--- src/rtl/vta_axi_dpi_bridge.sv ---
// AXI-to-DPI memory-model bridge: independent read/write FSMs; dpi_req_* pulse one cycle after the address handshake.
// Backpressure: R/W beats pass through combinationally; r_ready and w_ready/b_ready stall the bursts.
// Optional protocol checker (sticky err) under `VTA_AXI_DPI_PROTOCOL_CHECK_EN.
module vta_axi_dpi_bridge #(
    parameter int LEN_BITS  = 8,
    parameter int ADDR_BITS = 64,
    parameter int DATA_BITS = 64,
    parameter int STRB_BITS = DATA_BITS / 8
) (
    input  logic                 clock,
    input  logic                 reset,
    input  logic                 ar_valid_i,
    output logic                 ar_ready_o,
    input  logic [ADDR_BITS-1:0] ar_addr_i,
    input  logic [LEN_BITS-1:0]  ar_len_i,
    input  logic [7:0]           ar_id_i,
    output logic                 r_valid_o,
    input  logic                 r_ready_i,
    output logic [DATA_BITS-1:0] r_data_o,
    output logic [7:0]           r_id_o,
    output logic                 r_last_o,
    input  logic                 aw_valid_i,
    output logic                 aw_ready_o,
    input  logic [ADDR_BITS-1:0] aw_addr_i,
    input  logic [LEN_BITS-1:0]  aw_len_i,
    input  logic                 w_valid_i,
    output logic                 w_ready_o,
    input  logic [DATA_BITS-1:0] w_data_i,
    input  logic [STRB_BITS-1:0] w_strb_i,
    input  logic                 w_last_i,
    output logic                 b_valid_o,
    input  logic                 b_ready_i,
    output logic                 dpi_req_ar_valid_o,
    output logic [LEN_BITS-1:0]  dpi_req_ar_len_o,
    output logic [7:0]           dpi_req_ar_id_o,
    output logic [ADDR_BITS-1:0] dpi_req_ar_addr_o,
    output logic                 dpi_req_aw_valid_o,
    output logic [LEN_BITS-1:0]  dpi_req_aw_len_o,
    output logic [ADDR_BITS-1:0] dpi_req_aw_addr_o,
    output logic                 dpi_wr_valid_o,
    output logic [DATA_BITS-1:0] dpi_wr_bits_data_o,
    output logic [STRB_BITS-1:0] dpi_wr_bits_strb_o,
    input  logic                 dpi_rd_valid_i,
    input  logic [7:0]           dpi_rd_bits_id_i,
    input  logic [DATA_BITS-1:0] dpi_rd_bits_data_i,
    output logic                 dpi_rd_ready_o,
    output logic                 err_o
);

    typedef enum logic {RD_IDLE, RD_DATA} rd_state_e;
    typedef enum logic [1:0] {WR_IDLE, WR_DATA, WR_RESP} wr_state_e;

    rd_state_e            rd_state_q;
    logic [ADDR_BITS-1:0] ar_addr_q;
    logic [LEN_BITS-1:0]  ar_len_q;
    logic [LEN_BITS-1:0]  rd_cnt_q;
    logic [7:0]           ar_id_q;
    logic                 ar_pulse_q;

    wr_state_e            wr_state_q;
    logic [ADDR_BITS-1:0] aw_addr_q;
    logic [LEN_BITS-1:0]  aw_len_q;
    logic [LEN_BITS-1:0]  wr_cnt_q;
    logic                 aw_pulse_q;

    logic rd_active, wr_active, r_fire, w_fire;

    assign rd_active = (rd_state_q == RD_DATA);
    assign wr_active = (wr_state_q == WR_DATA);

    // Read channel: beats flow straight from the memory model while a burst is open.
    assign ar_ready_o     = (rd_state_q == RD_IDLE);
    assign r_valid_o      = rd_active & dpi_rd_valid_i;
    assign r_data_o       = rd_active ? dpi_rd_bits_data_i : '0;
    assign r_id_o         = rd_active ? dpi_rd_bits_id_i : '0;
    assign r_last_o       = rd_active & (rd_cnt_q == '0);
    assign dpi_rd_ready_o = rd_active & r_ready_i;
    assign r_fire         = r_valid_o & r_ready_i;

    assign dpi_req_ar_valid_o = ar_pulse_q & ~reset;
    assign dpi_req_ar_len_o   = ar_len_q;
    assign dpi_req_ar_id_o    = ar_id_q;
    assign dpi_req_ar_addr_o  = ar_addr_q;

    // Write data is held off during the request pulse so the model sees the request first.
    assign aw_ready_o         = (wr_state_q == WR_IDLE);
    assign w_ready_o          = wr_active & ~aw_pulse_q;
    assign w_fire             = w_valid_i & w_ready_o;
    assign b_valid_o          = (wr_state_q == WR_RESP);
    assign dpi_wr_valid_o     = w_fire & ~reset;
    assign dpi_wr_bits_data_o = wr_active ? w_data_i : '0;
    assign dpi_wr_bits_strb_o = wr_active ? w_strb_i : '0;

    assign dpi_req_aw_valid_o = aw_pulse_q & ~reset;
    assign dpi_req_aw_len_o   = aw_len_q;
    assign dpi_req_aw_addr_o  = aw_addr_q;

    always_ff @(posedge clock) begin
        if (reset) begin
            rd_state_q <= RD_IDLE;
            ar_addr_q  <= '0;
            ar_len_q   <= '0;
            ar_id_q    <= '0;
            rd_cnt_q   <= '0;
            ar_pulse_q <= 1'b0;
        end else begin
            ar_pulse_q <= 1'b0;
            case (rd_state_q)
                RD_IDLE: if (ar_valid_i) begin
                    ar_addr_q  <= ar_addr_i;
                    ar_len_q   <= ar_len_i;
                    ar_id_q    <= ar_id_i;
                    rd_cnt_q   <= ar_len_i;
                    ar_pulse_q <= 1'b1;
                    rd_state_q <= RD_DATA;
                end
                RD_DATA: if (r_fire) begin
                    if (rd_cnt_q == '0) rd_state_q <= RD_IDLE;
                    else                rd_cnt_q   <= rd_cnt_q - 1'b1;
                end
            endcase
        end
    end

    // Counters stop at zero on the final beat, so a full-length burst never wraps.
    always_ff @(posedge clock) begin
        if (reset) begin
            wr_state_q <= WR_IDLE;
            aw_addr_q  <= '0;
            aw_len_q   <= '0;
            wr_cnt_q   <= '0;
            aw_pulse_q <= 1'b0;
        end else begin
            aw_pulse_q <= 1'b0;
            case (wr_state_q)
                WR_IDLE: if (aw_valid_i) begin
                    aw_addr_q  <= aw_addr_i;
                    aw_len_q   <= aw_len_i;
                    wr_cnt_q   <= aw_len_i;
                    aw_pulse_q <= 1'b1;
                    wr_state_q <= WR_DATA;
                end
                WR_DATA: if (w_fire) begin
                    if (wr_cnt_q == '0) wr_state_q <= WR_RESP;
                    else                wr_cnt_q   <= wr_cnt_q - 1'b1;
                end
                WR_RESP: if (b_ready_i) wr_state_q <= WR_IDLE;
                default: wr_state_q <= WR_IDLE;
            endcase
        end
    end

`ifdef VTA_AXI_DPI_PROTOCOL_CHECK_EN
    logic err_q;
    always_ff @(posedge clock) begin
        if (reset) begin
            err_q <= 1'b0;
        end else if ((w_fire && (w_last_i != (wr_cnt_q == '0))) ||
                     (r_fire && (dpi_rd_bits_id_i != ar_id_q))) begin
            err_q <= 1'b1;
        end
    end
    assign err_o = err_q;
`else
    logic unused_w_last;
    assign unused_w_last = w_last_i;
    assign err_o         = 1'b0;
`endif

endmodule
--- config.mk ---
export PLATFORM = asap7
export DESIGN_NAME = vta_axi_dpi_bridge
export DESIGN_NICKNAME = d
export VERILOG_FILES = /design/src/rtl/vta_axi_dpi_bridge.sv
export SDC_FILE = /design/constraint.sdc
export NUM_CORES = 1
export LEC_CHECK = 0
export ABC_CLOCK_PERIOD_IN_PS = 260
export BUFFER_PORTS_ARGS = -buffer_cell BUFx4_ASAP7_75t_R
export CAP_MARGIN = 5
export CORE_AREA = 1 1 20.1 20.3
export CORNER = BC
export DETAILED_ROUTE_END_ITERATION = 8
export DIE_AREA = 0 0 21.1 21.3
export GPL_TIMING_DRIVEN = 1
export PLACE_DENSITY = 0.75
export SETUP_SLACK_MARGIN = 10.0
export SYNTH_ARGS = -nofsm -noshare
export SYNTH_HDL_FRONTEND = slang
export SYNTH_SLANG_ARGS = --single-unit
--- constraint.sdc ---
# times in ps, capacitances in fF
create_clock -name clock -period 260 [get_ports clock]
set_input_delay 52 -clock clock [delete_from_list [all_inputs] [get_ports clock]]
set_output_delay 52 -clock clock [all_outputs]
set_load 2 [all_outputs]
Word level (Yosys, flattened, before mapping):

Index checks and enable logic that the tools add are counted.

* $add $sub $neg: 2
* multipliers: 0
* divide/modulo/power cells: 0
* order comparisons: 0
* equal/unequal tests: 10
* shifts and indexed selects: 0
* muxes and demuxes: 22
* bitwise operators: 13
* reduce and logical (&&, ||, !) cells: 11

Operator list (number)
* two-way mux 64 bit: 2
* two-way mux 8 bit: 8
* one-hot mux 8 bit (2 select lines): 2
* logical NOT 8 bit: 2
* subtractor 8 x 1 -> 8 bit (second input constant): 2
* AND 1 bit: 9
* two-way mux 2 bit: 4
* inequality test 2 x 1 -> 1 bit (second input constant): 4
* inequality test 2 bit (second input constant): 4
* AND reduction 4 bit: 2
* one-hot mux 2 bit (3 select lines): 1
* two-way mux 1 bit: 4
* NOT 1 bit: 4
* AND reduction 2 bit: 2
* OR reduction 2 bit: 2
* AND reduction 3 bit: 1
* equality test 2 x 1 -> 1 bit (second input constant): 1
* equality test 2 bit (second input constant): 1
* logical NOT 2 bit: 1
* one-hot mux 1 bit (2 select lines): 1
* nonzero test 2 bit: 1

* register bits after elaboration: 173
* bits in latches: 0
* memory bits (writable): 0
* bits in read-only memories: 0
* output and inout port bits: 307
* logic and storage cells: 69
* memories: 0

Longest topological paths before layout:

Gate-level depths: netlist of run 1.

* depth in word-level cells: 5
* mapped depth: 8
* depth with buffers taken out: 5

Worst setup path before layout of run 1:

Ideal clock, no wire load.

* kind: input to output
* start point: input port reset
* end point: output port dpi_wr_valid_o
* arrival: 159.8 ps
* required time: 208.0 ps
* slack: 48.2 ps
* stages: 5
* buffers on the path: 3
* path through: BUFx2 INVx1 BUFx2 BUFx2 AND3x1

* longest elaborated chain between the ends: 2

Ends and longest elaborated chain
* start, declared: RTL line 11 `input logic reset,`
* NOT 1 bit: RTL line 90 `assign dpi_wr_valid_o = w_fire & ~reset;`
* AND 1 bit: RTL line 90
* end, declared: RTL line 40 `output logic dpi_wr_valid_o,`

No other way between the ends.

Worst setup path after layout of run 1:

* start point: register rd_state_q (netlist: rd_active)
* end point: output port r_data_o[53]

* longest elaborated chain between the ends: 1

Ends and longest elaborated chain
* start, declared: RTL line 53 `rd_state_e rd_state_q;`
* start signal, assigned: RTL line 100 `rd_state_q <= RD_IDLE;`
* start signal, assigned: RTL line 115 `rd_state_q <= RD_DATA;`
* start signal, assigned: RTL line 118 `if (rd_cnt_q == '0) rd_state_q <= RD_IDLE;`
* two-way mux 64 bit: RTL line 74 `assign r_data_o = rd_active ? dpi_rd_bits_data_i : '0;`
* end, declared: RTL line 19 `output logic [DATA_BITS-1:0] r_data_o,`

No other way between the ends.

==> results.py, run 1 <==
metrics = {
    "run_status": {
        "outcome": "complete, no violations",
    },
    "critical_path": {
        "critical_path.cell_chain": "INVx3, BUFx16f, AND2x2, BUFx4",
        "worstPathArrival_ps": 197,
        "crit_path_max_incr_delay_ps": 45,
        "worst_ep_required_time_ps": 208,
        "criticalPathCategory": "flip-flop to output pin",
        "slowest_stage": "DFFHQNx1",
        "cp-end-kind": "output pin",
        "critical_path_buf_inv_count": 3,
        "worst_path_dominant_cell_family": "buffers and inverters",
        "critical_path.max_fanout": 26,
        "timing.critical_path.from_type": "flip-flop",
    },
    "clock_network": {
        "cts_buffer_depth": 2,
        "clk_transition_reported_paths_ps": 15,
        "cts.hold.buffers_added": 0,
        "cts_buffers": 17,
        "cts_tree": "built",
        "worst_skew_pair.late_latency_ps": 64,
        "cts_sinks": 173,
        "cts_htree_levels": 4,
        "clk_root_buffer_cell": "BUFx4",
    },
    "sta": {
        "clock_skew_ps": 4.118,
        "achievable-frequency_ghz": 4.020,
        "timing_worst_slew_pin_value_ps": 140.4,
        "setup_slack_ps": 11.21,
        "hold-worst-slack_ps": 11.73,
        "fin_setup_tns_ps": 0,
        "timing.max_slew.rel_slack": 0.5613,
        "hold_viol": 0,
        "final-setup-viol-count": 0,
        "rsz0062_at_grt": "true",
        "timing.final.crit_period_ps": 248.8,
        "min_period_over_period": 0.9569,
        "finalMaxSlewViolations": 0,
    },
    "floorplanning": {
        "core.rowCount": 71,
        "die_area_sq_um": 449.4,
        "die_x_um": 21.10,
        "ios": 612,
        "initial_utilization": 0.3288,
        "die_h_um": 21.30,
        "core_area_sq_um": 365.4,
    },
    "layout": {
        "number_of_diodes": 0,
        "mostFrequentLayoutCell": "BUFx4",
        "area_overhead_of_the_layout_relative_to_synthesis_pct": 58.91,
        "fraction_of_final_layout_cells_with_drive_strength_greater_than_1": 0.6836,
        "leading_cell_types_in_the_layout_fill_and_taps_excluded": "BUFx4, DFFHQNx1, INVx1",
        "fillCellCount": 1774,
        "finish.net_count": 1870,
    },
    "global_routing": {
        "gr-usage-all-layers": 0.1026,
        "grt_first_pass_wirelength_mm": 5.912,
        "globalRoute.totalOverflow": 0,
        "first_global_vias": 10920,
        "largest_net_degree_at_the_start_of_global_routing": 62,
    },
    "synth": {
        "ys_types": 29,
        "yosys_register_bits": 173,
        "synth.yosys.seq_area_share": 0.4199,
        "synth_cells": 988,
        "synth.avg_cell_area_sq_um": 0.1216,
        "number_of_warning_messages_in_the_yosys_log": 1,
        "synth_fp_nets": 1293,
        "netlist_area_pre_place_sq_um": 120.1,
    },
    "power_and_ir_drop": {
        "powerDensity_nw_per_um2": 16820,
        "vdd_drop_max_mv": 5.441,
        "power_leakage_nw": 135.4,
    },
    "drt": {
        "initial_drt_pass_iterations": 4,
        "final_antenna_net_count": 0,
        "detail_route.drc_violations": 0,
        "drtIter0Drc": 202,
        "via_per_inst": 6.504,
        "routed_wl_mm": 3.931,
        "vias": 11180,
        "routed_wire_length_per_instance_um": 2.287,
    },
    "placement": {
        "portBuffers": 609,
        "dp_hpwl_mm": 3.117,
        "gp_routability_congestion": 0.6563,
        "placement.setup.worst_slack_ps": 51.64,
    },
    "run": {
        "number_of_violations_of_the_max_capacitance_limit": 0,
    },
    "min_path": {
        "min_path_type": "primary input to flip-flop",
    },
}
==> final cells by class <==
class                      instances  area [sq um]  share of cell area
multi-input combinational        564         57.24              0.2998
clock inverter                     8         1.050            0.005499
clock buffer                      23         4.578             0.02398
timing repair buffer             643         66.05              0.3460
inverter                         165         7.305             0.03826
tap                              142         4.141             0.02169
sequential                       173         50.51              0.2645
tie                                1       0.04374           0.0002291
==> registers in the layout, indices dropped and copies added, names as in the netlist <==
signal,flops
dpi_req_ar_addr_o,64
dpi_req_aw_addr_o,64
dpi_req_ar_id_o,8
dpi_req_ar_len_o,8
dpi_req_aw_len_o,8
rd_cnt_q,8
wr_cnt_q,8
wr_state_q,2
ar_pulse_q,1
aw_pulse_q,1
rd_active,1
==> worst paths after layout <==
kind / start / endpoint / slack [ps] / depth (start not counted)
hold / removal: aw_addr_i[8] / dpi_req_aw_addr_o[8] / 12 / 2
setup reg to reg: rd_active / rd_cnt_q[1] / 42 / 6
hold reg to reg: rd_cnt_q[6] / rd_cnt_q[6] / 49 / 2
setup / recovery: rd_active / r_data_o[53] / 11 / 4
==> where the power goes <==
group,switching [mW],internal (mW)
Clock,0.416,0.514
Sequential,0.0402,1.14
Combinational,0.430,0.672
Total,0.886,2.32
==> synth_stat cells, drive strengths merged <==
library cell,n,area (sq um)
NOR3,1,0.2916
OR2,149,13.03
TIELO,1,0.04374
DFFHQN,173,50.45
AO22,2,0.2624
NOR2,13,1.137
OR3,3,0.2770
AOI21,5,0.5832
AO221,1,0.1458
AND5,3,0.6998
AND3,85,7.436
NAND2,15,1.312
OAI21,8,0.9331
AOI221,3,0.6124
AO21,23,2.012
OA211,154,17.96
AO32,10,1.210
AND4,3,0.3062
AND2,84,7.348
INV,165,7.246
BUF,85,6.634
OA21,2,0.2041
==> stage by stage <==
| step | utilization | cell area (sq um) | total power, mW | cells |
|---|---|---|---|---|
| CTS | 0.5160 | 188.5 | 3.213 | 1712 |
| global route | 0.5224 | 190.9 | 3.302 | 1719 |
| finish | 0.5224 | 190.9 | 3.211 | 1719 |
| detailed placement | 0.4983 | 182.1 | 2.286 | 1676 |
| global placement | 0.4983 | 182.1 | 2.279 | 1676 |
| floorplan | - | 120.1 | 1.824 | 988 |
==> worst reg2reg max path: stages (launching register included) <==
cell and delay, ps:
DFFHQNx1 44, INVx3 17, BUFx6f 21, AND3x1 32, AO21x1 54, OAI21x1 18
AO32x1 25
==> logic make-up (layout without fill, tap and decap cells) <==
| group | after synthesis | in the layout | share of synthesized area |
|---|---|---|---|
| and+or+nand+nor | 356 | 356 | 0.2650 |
| buffers and inverters | 250 | 839 | 0.1155 |
| AOI/OAI and AO/OA | 208 | 208 | 0.1992 |
| DFF | 173 | 173 | 0.4199 |
| other | 1 | 1 | 0.0003641 |
==> metal layers <==
layer / wire length, um / track usage
M2: 1338 / 0.2021
M7: 0 / 0
M6: 0 / 0
M3: 1674 / 0.1841
M5: 329 / 0.05272
M4: 588 / 0.07087
==> timing repair <==
item,4_1_cts,5_1_grt
endpoints found under the setup margin,130,147
setup buffers,5,7
cloned,0,1
resized for setup,12,30
pin swaps,0,25
No activity file was read; power rests on OpenSTA's default activity.
==> run 2: changes to the inputs <==
- ABC_CLOCK_PERIOD_IN_PS: 260 -> 300
- CORE_AREA: 1 1 20.1 20.3 -> 1 1 20 20.2
- DIE_AREA: 0 0 21.1 21.3 -> 0 0 21 21.2
- clock period: 260 -> 300 ps (I/O delays scaled with it)
==> run 2 against run 1 <==
  * Combinational power decreased by 15%
  * Global-route usage rose by 0.22 points
  * Sequential share of layout area grew 0.16 points
  * Setup slack lost 2.6 ps
  * Routed wire length is 0.84% higher
  * Cell count down 0.99%
  * Clock skew increased by 0.92 ps
  * Flip-flop and latch count stayed put
  * Count of clock-buffer cells in the layout did not move
==> results.py, run 2 (synthesized netlist as in run 1, its figures left out) <==
metrics = {
    "critical_path": {
        "cp-end-kind": "output pin",
        "worstPathArrival_ps": 231,
        "critical_path.max_fanout": 79,
        "worst_ep_required_time_ps": 240,
        "timing.critical_path.from_type": "flip-flop",
        "criticalPathCategory": "flip-flop to output pin",
    },
    "floorplanning": {
        "ios": 612,
        "die_h_um": 21.20,
        "die_area_sq_um": 445.2,
        "die_x_um": 21,
        "core_area_sq_um": 358.2,
        "core.rowCount": 70,
        "initial_utilization": 0.3354,
    },
    "sta": {
        "min_period_over_period": 0.9714,
        "timing.final.crit_period_ps": 291.4,
        "timing_worst_slew_pin_value_ps": 142.8,
        "final-setup-viol-count": 0,
        "timing.max_slew.rel_slack": 0.5538,
        "clock_skew_ps": 5.040,
        "fin_setup_tns_ps": 0,
        "finalMaxSlewViolations": 0,
        "rsz0062_at_grt": "false",
        "hold_viol": 0,
        "achievable-frequency_ghz": 3.432,
    },
    "clock_network": {
        "cts_tree": "built",
        "clk_root_buffer_cell": "BUFx4",
        "clk_transition_reported_paths_ps": 15,
        "worst_skew_pair.late_latency_ps": 64,
        "cts_buffers": 17,
        "cts_buffer_depth": 2,
        "cts.hold.buffers_added": 0,
        "cts_sinks": 173,
        "cts_htree_levels": 4,
    },
    "global_routing": {
        "grt_first_pass_wirelength_mm": 5.889,
        "gr-usage-all-layers": 0.1048,
        "largest_net_degree_at_the_start_of_global_routing": 85,
        "globalRoute.totalOverflow": 0,
        "first_global_vias": 10610,
    },
    "layout": {
        "area_overhead_of_the_layout_relative_to_synthesis_pct": 57.84,
        "multi_input_gate_area_in_the_final_layout_sq_um": 55.77,
        "final-seq-area_sq_um": 50.48,
        "mostFrequentLayoutCell": "BUFx4",
        "fraction_of_final_layout_cells_with_drive_strength_greater_than_1": 0.6786,
        "finish.net_count": 1854,
        "fillCellCount": 1810,
        "leading_cell_types_in_the_layout_fill_and_taps_excluded": "BUFx4, DFFHQNx1, INVx1",
        "number_of_diodes": 0,
    },
    "drt": {
        "routed_wire_length_per_instance_um": 2.329,
        "drtIter0Drc": 213,
        "detail_route.drc_violations": 0,
        "routed_wl_mm": 3.964,
        "initial_drt_pass_iterations": 3,
        "highest_signal_layer_in_the_routed_design": "M5",
        "routed-wl-m4_um": 686,
        "wire_length_on_m2_mm": 1.305,
        "final_antenna_net_count": 0,
        "wl_m3_mm": 1.595,
        "via_per_inst": 6.482,
        "vias": 11030,
    },
    "power_and_ir_drop": {
        "powerDensity_nw_per_um2": 15210,
        "totalPowerFinal_mw": 2.883,
        "vdd_drop_max_mv": 6.066,
        "power_leakage_nw": 132.3,
    },
    "placement": {
        "gp_routability_congestion": 0.6407,
        "dp_hpwl_mm": 3.167,
        "portBuffers": 609,
    },
    "min_path": {
        "min_path_type": "primary input to flip-flop",
    },
    "run_status": {
        "outcome": "complete, no violations",
    },
    "run": {
        "number_of_violations_of_the_max_capacitance_limit": 0,
    },
}
[run 2: critical path: stages, from the launching register on]
cell and delay [ps]:
DFFHQNx2 45, BUFx6f 26, AND3x1 35, BUFx4 20
[run 2: final cells by class]
class / instances / area share
clock buffer: 23 / 0.02799
clock inverter: 9 / 0.01215
inverter: 165 / 0.03837
multi-input combinational: 564 / 0.2941
sequential: 173 / 0.2662
tap: 140 / 0.02153
tie: 1 / 0.0002307
timing repair buffer: 627 / 0.3395
[run 2: what timing repair did]
action | CTS | global route
setup endpoints to repair | 14 | 72
pin swaps | 0 | 2
resized for setup | 2 | 4
hold endpoints to repair | 0 | 0
setup buffers | 0 | 1
[run 2: routing by layer]
metal  vias to the layer above  track usage
M1                        4340            -
M2                        5459       0.2055
M3                         884       0.1769
M4                         349      0.08450
M5                           0      0.05834
M6                           0            0
M7                           -            0
[run 2: where the power goes]
group	total (mW)	internal (mW)	switching [mW]	leakage, nW
Combinational	0.932	0.567	0.365	98.3
Sequential	1.02	0.986	0.0359	27.9
Clock	0.930	0.534	0.396	6.12
[run 2: through the flow]
stage | setup WS [ps] | hold WS [ps] | utilization | area, sq um | cells
final | 8.588 | 20.03 | 0.5293 | 189.6 | 1702
after CTS | 10.35 | 17.65 | 0.5287 | 189.4 | 1701
after floorplan | 72.18 | 46.66 | - | 120.1 | 988
after global placement | 78.53 | 48.38 | 0.5073 | 181.7 | 1669
after global routing | 12.73 | 14.32 | 0.5293 | 189.6 | 1702
after detailed placement | 77.10 | 48.54 | 0.5073 | 181.7 | 1669
[run 2: worst paths after layout]
path | end | cells past startpoint | startpoint | slack [ps]
worst min-delay path | dpi_req_aw_addr_o[4] | 2 | aw_addr_i[4] | 20
worst min register to register | rd_cnt_q[6] | 2 | rd_cnt_q[6] | 49
worst max-delay path | dpi_wr_bits_data_o[14] | 3 | wr_state_q[1] | 9
worst max register to register | dpi_req_ar_id_o[4] | 5 | rd_active | 86
